==> config.mk <==
export PLATFORM = asap7
export DESIGN_NAME = data_delay_buf
export DESIGN_NICKNAME = d
export VERILOG_FILES = /design/src/rtl/data_delay_buf.sv
export SDC_FILE = /design/constraint.sdc
export NUM_CORES = 1
export LEC_CHECK = 0
export BUFFER_PORTS_ARGS = -buffer_cell BUFx2_ASAP7_75t_R
export CORE_AREA = 1 1 13.9 11.5
export CORNER = WC
export CTS_CLUSTER_SIZE = 10
export DETAILED_ROUTE_END_ITERATION = 6
export DIE_AREA = 0 0 14.9 12.5
export MAX_ROUTING_LAYER = M5
export PLACE_DENSITY_LB_ADDON = 0.15
export SETUP_SLACK_MARGIN = 10.0
export SLEW_MARGIN = 0
export SYNTH_ARGS = -nofsm -noshare
export SYNTH_HDL_FRONTEND = slang
export SYNTH_SLANG_ARGS = --single-unit
==> constraint.sdc <==
# times in ps, capacitances in fF
create_clock -name i_clk -period 1090 [get_ports i_clk]
set_input_delay 0 -clock i_clk [delete_from_list [all_inputs] [get_ports i_clk]]
set_output_delay 0 -clock i_clk [all_outputs]
set_load 1 [all_outputs]
==> src/rtl/data_delay_buf.sv <==
// First-word-fall-through buffer that absorbs a non-stallable delay-line stream, dropping words on overflow.
// Optional saturating drop counter on o_drop_cnt when DATA_DELAY_BUF_DROP_CNT_EN is defined.
module data_delay_buf #(
  parameter int unsigned DWIDTH   = 8,
  parameter int unsigned DEPTH    = 4,
  parameter int unsigned AFULL_TH = 3
) (
  input  logic                         i_clk,
  input  logic                         i_rst_n,
  input  logic [DWIDTH-1:0]            i_data,
  input  logic                         i_valid,
  output logic                         o_ready,
  output logic [DWIDTH-1:0]            o_data,
  output logic                         o_valid,
  input  logic                         i_ready,
  output logic [$clog2(DEPTH+1)-1:0]   o_count,
  output logic                         o_afull,
`ifdef DATA_DELAY_BUF_DROP_CNT_EN
  output logic [15:0]                  o_drop_cnt,
`endif
  output logic                         o_drop
);

  localparam int unsigned AW = $clog2(DEPTH);
  localparam int unsigned CW = $clog2(DEPTH + 1);

  logic [DWIDTH-1:0] mem_q [DEPTH];
  logic [AW-1:0]     wr_ptr_q, wr_ptr_d;
  logic [AW-1:0]     rd_ptr_q, rd_ptr_d;
  logic [CW-1:0]     count_q, count_d;
  logic [CW-1:0]     remain_c;
  logic [DWIDTH-1:0] data_q, data_d;
  logic              valid_q, ready_q, afull_q, drop_q;
  logic              full_c, pop_c, push_c, drop_c;

  // Handshake decode and next-state for pointers, occupancy and head register
  always_comb begin
    full_c   = (count_q == CW'(DEPTH));
    pop_c    = valid_q & i_ready;
    push_c   = i_valid & (~full_c | pop_c);
    drop_c   = i_valid & full_c & ~pop_c;
    wr_ptr_d = wr_ptr_q;
    rd_ptr_d = rd_ptr_q;
    count_d  = count_q;
    data_d   = data_q;

    if (push_c) wr_ptr_d = wr_ptr_q + AW'(1);
    if (pop_c)  rd_ptr_d = rd_ptr_q + AW'(1);

    case ({push_c, pop_c})
      2'b10:   count_d = count_q + CW'(1);
      2'b01:   count_d = count_q - CW'(1);
      default: count_d = count_q;
    endcase

    // Words still stored once this cycle's pop is taken; decides where the next head comes from
    remain_c = count_q - CW'(pop_c);
    if (push_c && (remain_c == CW'(0))) begin
      data_d = i_data;
    end else if (pop_c && (remain_c != CW'(0))) begin
      data_d = mem_q[rd_ptr_d];
    end
  end

  // Storage array, intentionally left without reset
  always_ff @(posedge i_clk) begin
    if (push_c) mem_q[wr_ptr_q] <= i_data;
  end

  always_ff @(posedge i_clk or negedge i_rst_n) begin
    if (!i_rst_n) begin
      wr_ptr_q <= '0;
      rd_ptr_q <= '0;
      count_q  <= '0;
      data_q   <= '0;
      valid_q  <= 1'b0;
      ready_q  <= 1'b1;
      afull_q  <= 1'b0;
      drop_q   <= 1'b0;
    end else begin
      wr_ptr_q <= wr_ptr_d;
      rd_ptr_q <= rd_ptr_d;
      count_q  <= count_d;
      data_q   <= data_d;
      valid_q  <= (count_d != CW'(0));
      ready_q  <= (count_d != CW'(DEPTH));
      afull_q  <= (count_d >= CW'(AFULL_TH));
      drop_q   <= drop_c;
    end
  end

`ifdef DATA_DELAY_BUF_DROP_CNT_EN
  logic [15:0] drop_cnt_q;

  // Saturating count of discarded words
  always_ff @(posedge i_clk or negedge i_rst_n) begin
    if (!i_rst_n) begin
      drop_cnt_q <= '0;
    end else if (drop_c && (drop_cnt_q != 16'hFFFF)) begin
      drop_cnt_q <= drop_cnt_q + 16'd1;
    end
  end

  assign o_drop_cnt = drop_cnt_q;
`endif

  assign o_data  = data_q;
  assign o_valid = valid_q;
  assign o_ready = ready_q;
  assign o_count = count_q;
  assign o_afull = afull_q;
  assign o_drop  = drop_q;

endmodule

==> impl_summary.txt, run 1 <==
----------------------------------------------------
[Clock network]
  Number of buffers inserted during clock tree synthesis ... 5
  Root Buffer Master ... BUFx4
  Deepest level of the CTS H-tree ... 2
  Insertion delay to the later sink of the worst-skew pair ... roughly 90 ps
  Maximum number of buffers from clock root to sink ... 2
  Number of clock sinks seen by CTS ... 51
  Clock tree from TritonCTS ... built
  Post-cts resize count ... 0
  Clock transition at the register clock pins on the worst setup and hold paths after CTS ... 44 ps

[Placement]
  RePlAce Congestion ... ~0.54
  Count of buffers from port buffering ... 26
  Detailed Place HPWL ... roughly 540 um
  Setup slack at placement ... 567 ps

[Cells and area]
  Total inserted antenna cells ... 0
  Share of cells above drive strength 1 ... 0.413
  Growth of design area from synthesis to finish ... 11.7%
  Net total in the final layout ... between 300 and 400

[Logic synthesis]
  Leading post-synthesis cells by instance count ... NAND2x1, OA21x2, DFFHQNx1
  Portion of synthesized cell area occupied by the leading cell type ... 0.240
  Async set-reset flop share out of synthesis ... 0.373
  Average size of a mapped cell ... roughly 0.14 um2
  Warnings from Yosys ... 1
  Portion of the post-synthesis area used by sequential elements ... 0.424
  Area leader, netlist ... DFFHQNx1
  Library cell with the highest instance count after synthesis ... NAND2x1
  Count of different cell masters after synthesis ... 34
  Number of instances in the synthesized netlist ... ~280
  Most frequently used flop master after synthesis ... DFFHQNx1
  Mapped Area ... approximately 40 um2
  Most area-consuming cells after synthesis ... DFFHQNx1, DFFASRHQNx1, NAND2x1
  Synthesized flop and latch total ... 51

[STA]
  Top achievable clock speed ... ~1900 MHz
  Worst relative slew slack ... 0.294
  RSZ-0062 raised after global routing ... no
  Part of the cycle the worst path needs ... 0.481
  Tightest Pin Transition ... around 230 ps
  Final WS setup ... 566 ps
  Clock Skew ... ~6.4 ps
  Fin. Hold Viols ... 0
  Final count of pins violating max slew ... 0
  Total negative slack ... 0 ps
  Number of failing setup endpoints in the final timing report ... 0
  Time the worst path needs with I/O delays and setup ... roughly 520 ps

[Worst setup path]
  Critical Path Start Type ... flop
  Largest stage delay on the critical path ... between 100 and 150 ps
  CP arrival ... between 500 and 600 ps
  Crit path max-delay cell type ... DFFASRHQNx1
  Endpoint of the most critical setup path ... o_afull$_DFF_PN0_
  Cell-by-cell trace of the critical path ... OR3x1 > FAx1 > NAND2x1 > AO21x1 > OAI22x1 > XNOR2x2 > INVx1 > AO21x1
  End of the worst register-to-register path ... o_afull$_DFF_PN0_
  Launch point of the worst path ... o_valid$_DFF_PN0_
  Critical path class ... reg -> reg
  Worst reg2reg path startpoint ... o_valid$_DFF_PN0_
  Required arrival time at the worst endpoint ... 1155 ps
  Max FO, Critical Path ... 8
  Register-to-Register Path Depth ... 8
  Slack of the worst reg-to-reg path ... between 500 and 600 ps
  Nature of the critical path endpoint ... flop
  Cell type with the highest occurrence count on the critical path ... AO21x1

[Run status]
  Run status ... completed

[Drt]
  Starting DRT DRC Count ... just over 40
  Total length of routed wires ... approximately 770 um
  Routed length per instance ... around 1.9 um
  Post-route DRC violation count ... 0
  Via density per instance ... 6.29
  Detailed-routing iteration count for the pre-antenna-repair pass ... 2
  Number of nets with antenna violations after detailed routing ... 0
  Vias ... 2565

[GRT]
  Pin count of the biggest net entering global routing ... 23
  First-pass GRT wire length ... between 1 and 1.5 mm
  Number of global-route vias before repair ... 2332
  GR Overflow Total ... 0
  Gr usage total ... 0.0694

[Floorplanning]
  Die area ... approximately 190 um2
  Number of primary I/O pins ... 27
  Total core area ... around 130 um2
  Vertical die dimension ... about 13 um
  Row Count ... 38
  Initial cell density of the core ... 0.295
  Die X ... 14.9 um

[Power and ir drop]
  Power per cell area ... 5410 nW/um2
  Leakage ... approximately 0.41 uW
  Max VDD drop ... roughly 1 mV

[Hold path]
  Min-Delay Path Class ... in -> reg

[Job]
  Max-cap check violation count ... 0

----------------------------------------------------
[cells by family after synthesis]
kind of cell               share of synthesized area
and+or+nand+nor                                0.213
buffers and inverters                          0.107
adders and majority gates                    0.00524
other                                        0.00112
DFF                                            0.424
xor gates and xnor gates                      0.0165
AOI/OAI and AO/OA                              0.233
[flip-flops by register name (all words and copies together), names as in the netlist]
| register | flops |
|---|---|
| mem_q | 32 |
| o_data | 8 |
| o_count | 3 |
| rd_ptr_q | 2 |
| wr_ptr_q | 2 |
| o_afull | 1 |
| o_drop | 1 |
| o_ready | 1 |
| o_valid | 1 |
[final cells by class]
| cell class | instances | area (um2) |
|---|---|---|
| Fill cell | 633 | 88.3 |
| Multi-Input combinational cell | 175 | 18.2 |
| Sequential cell | 51 | 16.5 |
| Timing Repair Buffer | 51 | 3.72 |
| Tap cell | 76 | 2.22 |
| Inverter | 28 | 1.28 |
| Tie cell | 19 | 0.831 |
| Clock buffer | 6 | 0.583 |
| Clock inverter | 2 | 0.146 |
[critical path: cells and delay by family (launching register included)]
kind                     cells  cell delay (ps)
AO/OA/AOI/OAI                3               92
adder cells (fa/ha/maj)      1               67
AND/OR/NAND/NOR              2              113
buffers and inverters        1               25
flip-flops                   1              142
XOR/XNOR                     1               62
[stage by stage]
step,hold WS [ps],total power (uW),area (um2),util,std cells
3_5_place_dp,30.9,214,41.0,0.311,376
3_3_place_gp,30.0,214,41.0,0.311,376
6_report,6.15,236,43.5,0.330,408
2_1_floorplan,-42.8,209,39.7,-,294
4_1_cts,4.23,237,43.5,0.330,408
5_1_grt,0.398,247,43.5,0.330,408
[routing by layer]
layer | GRT usage | routed length, um | vias to the layer above
M7 | - | 0 | -
M6 | - | 0 | 0
M5 | 0.0200 | 26 | 0
M4 | 0.0143 | 32 | 24
M3 | 0.0828 | 300 | 71
M2 | 0.146 | 406 | 1455
M1 | - | - | 1015
[how the worst min path moves through the flow]
stage	startpoint	to	depth (start not counted)	slack, ps
after floorplan	i_rst_n	o_ready$_DFF_PN1_	0	-43
after global placement	i_rst_n	o_afull$_DFF_PN0_	1	30
after detailed placement	i_rst_n	o_afull$_DFF_PN0_	1	31
after CTS	i_data[6]	mem_q[0][6]$_DFFE_PP_	4	4
after global routing	i_data[1]	mem_q[0][1]$_DFFE_PP_	4	0.4
final	i_data[1]	mem_q[0][1]$_DFFE_PP_	4	6
[report_power, final]
group,internal [uW],switching [uW]
Combinational,64.2,52.9
Sequential,79.7,16.4
Clock,7.84,14.1
[layout by cell type (no fill, tap or decap), drive strengths merged]
cell	n
NOR2	2
OR4	10
OA211	16
AND3	2
OA21	34
INV	30
OR2	5
NAND2	51
AO32	1
OR3	10
OAI22	1
TIEHI	19
AO21	10
AO211	3
OAI21	8
AND2	6
DFFHQN	32
AO221	2
OA31	1
AOI21	2
AOI211	1
BUF	57
FA	1
XNOR2	4
DFFASRHQN	19
AND4	5
[what timing repair did]
action,CTS,global route
setup buffers,0,0
hold endpoints to repair,60,0
hold buffers,24,0
Note: power is estimated with default switching activity, not from simulation.
==> inputs of run 2 (changes only) <==
Settings changed: ABC_AREA from default to 1, CORE_AREA 1 1 13.9 11.5 to 1 1 14.6 12.1, DIE_AREA 0 0 14.9 12.5 to 0 0 15.6 13.1.
Clock period 1090 ps to 419 ps, I/O delays scaled along.
==> run 2 against run 1 <==
Effect of this change: hold slack worse by 0.64 ps; synthesized cell count up 13%; clock power increased to 3.0 times the previous value; core utilization grew 5.0 points; sequential share of layout area fell by 8.2 points; largest cell class unchanged; largest power group unchanged.
==> impl_summary.txt, run 2 <==
----------------------------------------------------
[Logic synthesis]
  Portion of the post-synthesis area used by sequential elements ... 0.380
  Most area-consuming cells after synthesis ... DFFHQNx1, DFFASRHQNx1, OAI21x1
  Area leader, netlist ... DFFHQNx1
  Async set-reset flop share out of synthesis ... 0.373
  Library cell with the highest instance count after synthesis ... OAI21x1
  Most frequently used flop master after synthesis ... DFFHQNx1
  Mapped Area ... about 44 um2
  Synthesized-area fraction occupied by xor and xnor cells ... 0.0147
  Main combinational cell family by area after synthesis ... simple AND/OR/NAND/NOR gates
  Adder-Cell Fraction of Synth Area ... 0.00469
  Compound-Gate Fraction of Synth Area ... 0.219
  Leading post-synthesis cells by instance count ... OAI21x1, INVx1, NAND2x1
  Synthesized flop and latch total ... 51
  Count of different cell masters after synthesis ... 30
  Average size of a mapped cell ... 0.140 um2
  Synthesized-area fraction occupied by and/or/nand/nor cells ... 0.277
  Portion of synthesized cell area occupied by the leading cell type ... 0.214
  Number of instances in the synthesized netlist ... 311
  Warnings from Yosys ... 1

[Worst setup path]
  Critical Path Start Type ... flop
  Largest delay contributor family on the critical path ... flip-flops
  Crit path max-delay cell type ... DFFASRHQNx1
  Register-to-Register Path Depth ... 10
  Worst reg2reg path startpoint ... o_valid$_DFF_PN0_
  Endpoint of the most critical setup path ... o_ready$_DFF_PN1_
  Critical path class ... reg -> reg
  Largest stage delay on the critical path ... between 100 and 150 ps
  Critical Path Stages ... 10
  CP arrival ... approximately 470 ps
  Required arrival time at the worst endpoint ... around 480 ps
  Slack of the worst reg-to-reg path ... around 9 ps
  Cell-by-cell trace of the critical path ... INVx4 > NAND2x2 > NOR2x2 > INVx3 > FAx1 > NOR2x1 > AOI21x1 > XOR2x2 > INVx2 > NAND2x1
  End of the worst register-to-register path ... o_ready$_DFF_PN1_
  Worst path buffer plus inverter count ... 3
  Nature of the critical path endpoint ... flop
  Launch point of the worst path ... o_valid$_DFF_PN0_
  Max FO, Critical Path ... 3

[Cells and area]
  Most common cell after layout, fill and taps aside ... BUFx2
  Total inserted antenna cells ... 0
  Core occupancy in the finished layout ... 0.380
  Net total in the final layout ... 437
  Share of cells above drive strength 1 ... 0.351
  Max FFs per register ... 32
  Commonest non-fill, non-tap cells in the layout ... BUFx2, OAI21x1, INVx1
  Largest Register ... mem_q
  Fill cell instance count of the final layout ... 747
  Growth of design area from synthesis to finish ... 27.7%

[Placement]
  Setup slack at placement ... -1.20 ps
  RePlAce Congestion ... 0.589
  Detailed Place HPWL ... between 600 and 700 um
  Count of buffers from port buffering ... 26

[Drt]
  Detailed-routing iteration count for the pre-antenna-repair pass ... 2
  Routed wl M3 ... between 300 and 400 um
  Post-route DRC violation count ... 0
  Vias ... just under 3000
  Number of nets with antenna violations after detailed routing ... 0
  Starting DRT DRC Count ... 49
  Via density per instance ... a little under 6
  Routed length per instance ... 1.92 um
  Total length of routed wires ... 972 um
  Total M4 wirelength after detailed routing ... around 50 um
  Detailed-routing wirelength on M2 ... between 400 and 500 um

[Clock network]
  Number of buffers inserted during clock tree synthesis ... 5
  Clock tree from TritonCTS ... built
  Insertion delay to the later sink of the worst-skew pair ... just under 90 ps
  Root Buffer Master ... BUFx4
  Deepest level of the CTS H-tree ... 2
  Number of clock sinks seen by CTS ... slightly above 50
  Maximum number of buffers from clock root to sink ... 2
  Clock transition at the register clock pins on the worst setup and hold paths after CTS ... ~41 ps

[GRT]
  Pin count of the biggest net entering global routing ... 20
  Gr usage total ... 0.0749
  First-pass GRT wire length ... ~1.4 mm
  GR Overflow Total ... 0
  Number of global-route vias before repair ... between 2000 and 3000

[STA]
  Final count of pins violating max slew ... 0
  Part of the cycle the worst path needs ... 0.978
  Final WS setup ... about 9.2 ps
  Time the worst path needs with I/O delays and setup ... just over 400 ps
  Tightest hold margin ... 5.50 ps
  Total negative slack ... 0 ps
  Tightest Pin Transition ... approximately 140 ps
  Fin. Hold Viols ... 0
  Number of failing setup endpoints in the final timing report ... 0
  Clock Skew ... 5.39 ps
  Worst relative slew slack ... 0.572
  RSZ-0062 raised after global routing ... yes
  Top achievable clock speed ... between 2000 and 2500 MHz

[Floorplanning]
  Die area ... approximately 200 um2
  Die X ... around 16 um
  Initial cell density of the core ... 0.297
  Vertical die dimension ... 13.1 um
  Number of primary I/O pins ... 27
  Total core area ... between 100 and 150 um2
  Row Count ... 40

[Power and ir drop]
  Power per cell area ... between 10000 and 15000 nW/um2
  Leakage ... ~0.56 uW
  Max VDD drop ... roughly 3.2 mV

[Hold path]
  Min-Delay Path Class ... in -> reg

[Run status]
  Run status ... completed

[Job]
  Max-cap check violation count ... 0

----------------------------------------------------
run 2: cell count changes after synthesis, sizes merged, moves of 7 or more:
| cell | change |
|---|---|
| AND3 | +8 |
| AOI21 | +11 |
| BUF | -7 |
| INV | +26 |
| NAND2 | -10 |
| NAND3 | +33 |
| NOR2 | +12 |
| OA21 | -32 |
| OA211 | -16 |
| OAI21 | +50 |
| OR3 | -9 |
| OR4 | -10 |
run 2: worst min path at each step:
| stage | startpoint | endpoint | slack [ps] | depth (start not counted) |
|---|---|---|---|---|
| floorplan | i_rst_n | o_ready$_DFF_PN1_ | -43 | 0 |
| global placement | i_rst_n | o_afull$_DFF_PN0_ | 29 | 1 |
| detailed placement | i_rst_n | o_afull$_DFF_PN0_ | 30 | 1 |
| CTS | i_valid | o_count[1]$_DFF_PN0_ | 0.7 | 6 |
| global route | i_ready | rd_ptr_q[1]$_DFF_PN0_ | 5 | 4 |
| finish | i_ready | rd_ptr_q[1]$_DFF_PN0_ | 6 | 4 |
run 2: where the power goes:
part	internal [uW]	leakage, uW	switching [uW]
clock	28.4	0.0144	36.9
combinational	186	0.400	257
sequential	212	0.144	34.8
total	427	0.558	329
run 2: worst register-to-register path, stage delays in order, from the launching register on:
cell,delay (ps)
DFFASRHQNx1,117
INVx4,22
NAND2x2,18
NOR2x2,22
INVx3,15
FAx1,48
NOR2x1,38
AOI21x1,26
XOR2x2,49
INVx2,17
NAND2x1,16
run 2: layout make-up:
type | count | area, um2 | area share
inverters | 54 | 2.77 | 0.0498
multi-input cells | 191 | 23.7 | 0.426
clock buffers | 8 | 0.860 | 0.0155
flip-flops and latches | 51 | 16.5 | 0.297
tie cells | 19 | 0.831 | 0.0149
repair buffers | 102 | 8.59 | 0.154
well taps | 80 | 2.33 | 0.0420
run 2: kinds of logic (layout without fill, tap and decap cells):
logic type / count (synthesis) / in the layout
simple gates: 102 / 102
xor+xnor: 4 / 4
buf+inv: 68 / 164
fa+ha+maj: 1 / 1
other cells: 1 / 19
flops: 51 / 51
compound gates: 84 / 84
run 2: per-layer routing:
metal | part of all wire | global-route usage
M3 | 0.41 | 0.0950
M4 | 0.052 | 0.0142
M7 | 0 | -
M2 | 0.51 | 0.157
M6 | 0 | -
M5 | 0.025 | 0.0164
run 2: timing repair:
action | CTS | global route
hold buffers | 31 | 2
setup buffers | 2 | 14
cloned | 0 | 4
gates resized for setup | 2 | 30
endpoints found under the setup margin | 23 | 31
pin swaps | 1 | 21
endpoints found under the hold margin | 64 | 1
run 2: per-stage QoR:
stage,std cells,power [uW],cell area [um2]
finish,505,757,55.6
global route,505,792,55.6
CTS,485,724,52.5
detailed placement,444,653,49.2
global placement,444,652,49.2
floorplan,329,581,44.5
==> inputs of run 3 (changes only) <==
Settings changed: RECOVER_POWER from default to 100.
==> run 3 against run 2 <==
Effect of this change: core utilization about the same; critical path type unchanged; combinational power about the same; setup slack stayed put; global-route usage unchanged; clock power about the same; largest cell class unchanged; sequential power is essentially flat.
==> impl_summary.txt, run 3 (same netlist as run 2, synthesis figures left out) <==
----------------------------------------------------
[Cells and area]
  Commonest non-fill, non-tap cells in the layout ... BUFx2, OAI21x1, INVx1
  Fill cell instance count of the final layout ... ~750
  Largest Register ... mem_q
  Net total in the final layout ... between 400 and 500
  Finished Cell Area ... ~56 um2
  Growth of design area from synthesis to finish ... 27.7%
  Share of cells above drive strength 1 ... 0.348
  Max FFs per register ... 32
  Total inserted antenna cells ... 0
  Core occupancy in the finished layout ... 0.380
  Most common cell after layout, fill and taps aside ... BUFx2

[STA]
  Top achievable clock speed ... around 2400 MHz
  Fin. Hold Viols ... 0
  Number of failing setup endpoints in the final timing report ... 0
  Worst relative slew slack ... 0.572
  Final count of pins violating max slew ... 0
  Part of the cycle the worst path needs ... 0.978
  RSZ-0062 raised after global routing ... yes
  Clock Skew ... 5.39 ps
  Time the worst path needs with I/O delays and setup ... between 400 and 500 ps
  Tightest Pin Transition ... approximately 140 ps

[Clock network]
  Maximum number of buffers from clock root to sink ... 2
  Clock transition at the register clock pins on the worst setup and hold paths after CTS ... 41 ps
  Number of buffers inserted during clock tree synthesis ... 5
  Root Buffer Master ... BUFx4
  Deepest level of the CTS H-tree ... 2
  Insertion delay to the later sink of the worst-skew pair ... between 80 and 90 ps
  Clock tree from TritonCTS ... built
  Number of clock sinks seen by CTS ... between 50 and 60

[Drt]
  Detailed-routing wirelength on M2 ... about 500 um
  Number of nets with antenna violations after detailed routing ... 0
  Detailed-routing iteration count for the pre-antenna-repair pass ... 2
  Post-route DRC violation count ... 0
  Starting DRT DRC Count ... between 40 and 50
  Vias ... just under 3000
  Total length of routed wires ... 972 um
  Via density per instance ... a little under 6
  Routed wl M3 ... around 400 um
  Total M4 wirelength after detailed routing ... just over 50 um
  Routed length per instance ... 1.92 um

[Floorplanning]
  Total core area ... ~150 um2
  Die area ... 204 um2
  Die X ... approximately 16 um
  Row Count ... 40
  Initial cell density of the core ... 0.297
  Vertical die dimension ... 13.1 um
  Number of primary I/O pins ... 27

[GRT]
  Gr usage total ... 0.0749
  Number of global-route vias before repair ... 2636
  GR Overflow Total ... 0
  Pin count of the biggest net entering global routing ... 20
  First-pass GRT wire length ... between 1 and 1.5 mm

[Power and ir drop]
  Overall power ... 756 uW
  Switching power ... roughly 330 uW
  Relative contribution of combinational cells to total power ... 0.587
  Power per cell area ... approximately 14000 nW/um2
  Max VDD drop ... about 3.2 mV
  Leakage ... between 0.5 and 0.6 uW
  Cell internal pwr ... 427 uW
  Net Sw Frac ... 0.434
  Clock share of power ... 0.086
  Sequential group share of total power ... 0.327

[Hold path]
  Min-Delay Path Class ... in -> reg
  Hold Path End ... rd_ptr_q[1]$_DFF_PN0_
  Hold path cells ... 4
  Launch instance of the worst min-delay path ... i_ready

[Worst setup path]
  Required arrival time at the worst endpoint ... slightly below 500 ps
  CP arrival ... between 400 and 500 ps
  Critical path class ... reg -> reg
  Cell-by-cell trace of the critical path ... INVx4 > NAND2x2 > NOR2x2 > INVx3 > FAx1 > NOR2x1 > AOI21x1 > XOR2x2 > INVx2 > NAND2x1
  Largest stage delay on the critical path ... approximately 120 ps
  Register-to-Register Path Depth ... 10
  Critical Path Start Type ... flop
  Nature of the critical path endpoint ... flop
  End of the worst register-to-register path ... o_ready$_DFF_PN1_
  Max FO, Critical Path ... 3
  Launch point of the worst path ... o_valid$_DFF_PN0_
  Crit path max-delay cell type ... DFFASRHQNx1
  Slack of the worst reg-to-reg path ... a little over 9 ps
  Worst reg2reg path startpoint ... o_valid$_DFF_PN0_

[Job]
  Max-cap check violation count ... 0

[Run status]
  Run status ... completed

[Placement]
  Detailed Place HPWL ... 651 um
  Instance area after placement ... between 40 and 50 um2
  RePlAce Congestion ... slightly below 0.6
  Count of buffers from port buffering ... 26

----------------------------------------------------
==> run 3: worst max-delay path, delay by kind of cell, from the launching register on <==
kind | cells | cell delay [ps]
buf+inv | 3 | 53
fa+ha+maj | 1 | 48
simple gates | 4 | 94
compound gates | 1 | 26
flops | 1 | 117
xor+xnor | 1 | 49
==> run 3: power by group through the flow <==
stage	sequential [uW]	combinational (uW)	clock [uW]
finish	247	444	65.3
global route	251	470	70.0
CTS	248	409	66.6
detailed placement	253	400	0
global placement	253	399	0
floorplan	252	329	0
==> run 3: per-layer routing <==
layer	global-route usage	share of wire
M7	-	0
M2	0.157	0.51
M5	0.0164	0.025
M3	0.0950	0.41
M4	0.0142	0.052
M6	-	0
==> run 3: what timing repair did <==
item | in CTS | in global routing
pin swaps | 1 | 21
resized for setup | 2 | 30
setup buffers | 2 | 14
hold buffers | 31 | 2
hold endpoints to repair | 64 | 1
cloned | 0 | 4
endpoints found under the setup margin | 23 | 31
==> run 3: how the worst max path moves through the flow <==
stage | endpoint | slack (ps)
global placement | o_data[3]$_DFFE_PN0P_ | 0.9
global route | o_ready$_DFF_PN1_ | -6
finish | o_ready$_DFF_PN1_ | 9
detailed placement | o_data[6]$_DFFE_PN0P_ | -1
CTS | o_ready$_DFF_PN1_ | 8
floorplan | o_valid$_DFF_PN0_ | -51
==> run 3: stage by stage <==
stage,setup slack [ps],instances,hold WS [ps],TNS [ps]
floorplan,-51.1,329,-42.8,-190
global placement,0.897,444,28.9,0
detailed placement,-1.20,444,30.3,-4.83
CTS,8.43,485,0.650,0
global route,-5.51,505,4.66,-28.9
finish,9.16,505,5.50,0
==> run 3: final cells by class <==
class,instances,area [um2],share of cell area
inverters,54,2.76,0.0496
clock buffers,8,0.860,0.0155
tie cells,19,0.831,0.0150
flip-flops and latches,51,16.5,0.297
multi-input cells,191,23.7,0.426
repair buffers,102,8.59,0.155
well taps,80,2.33,0.0420
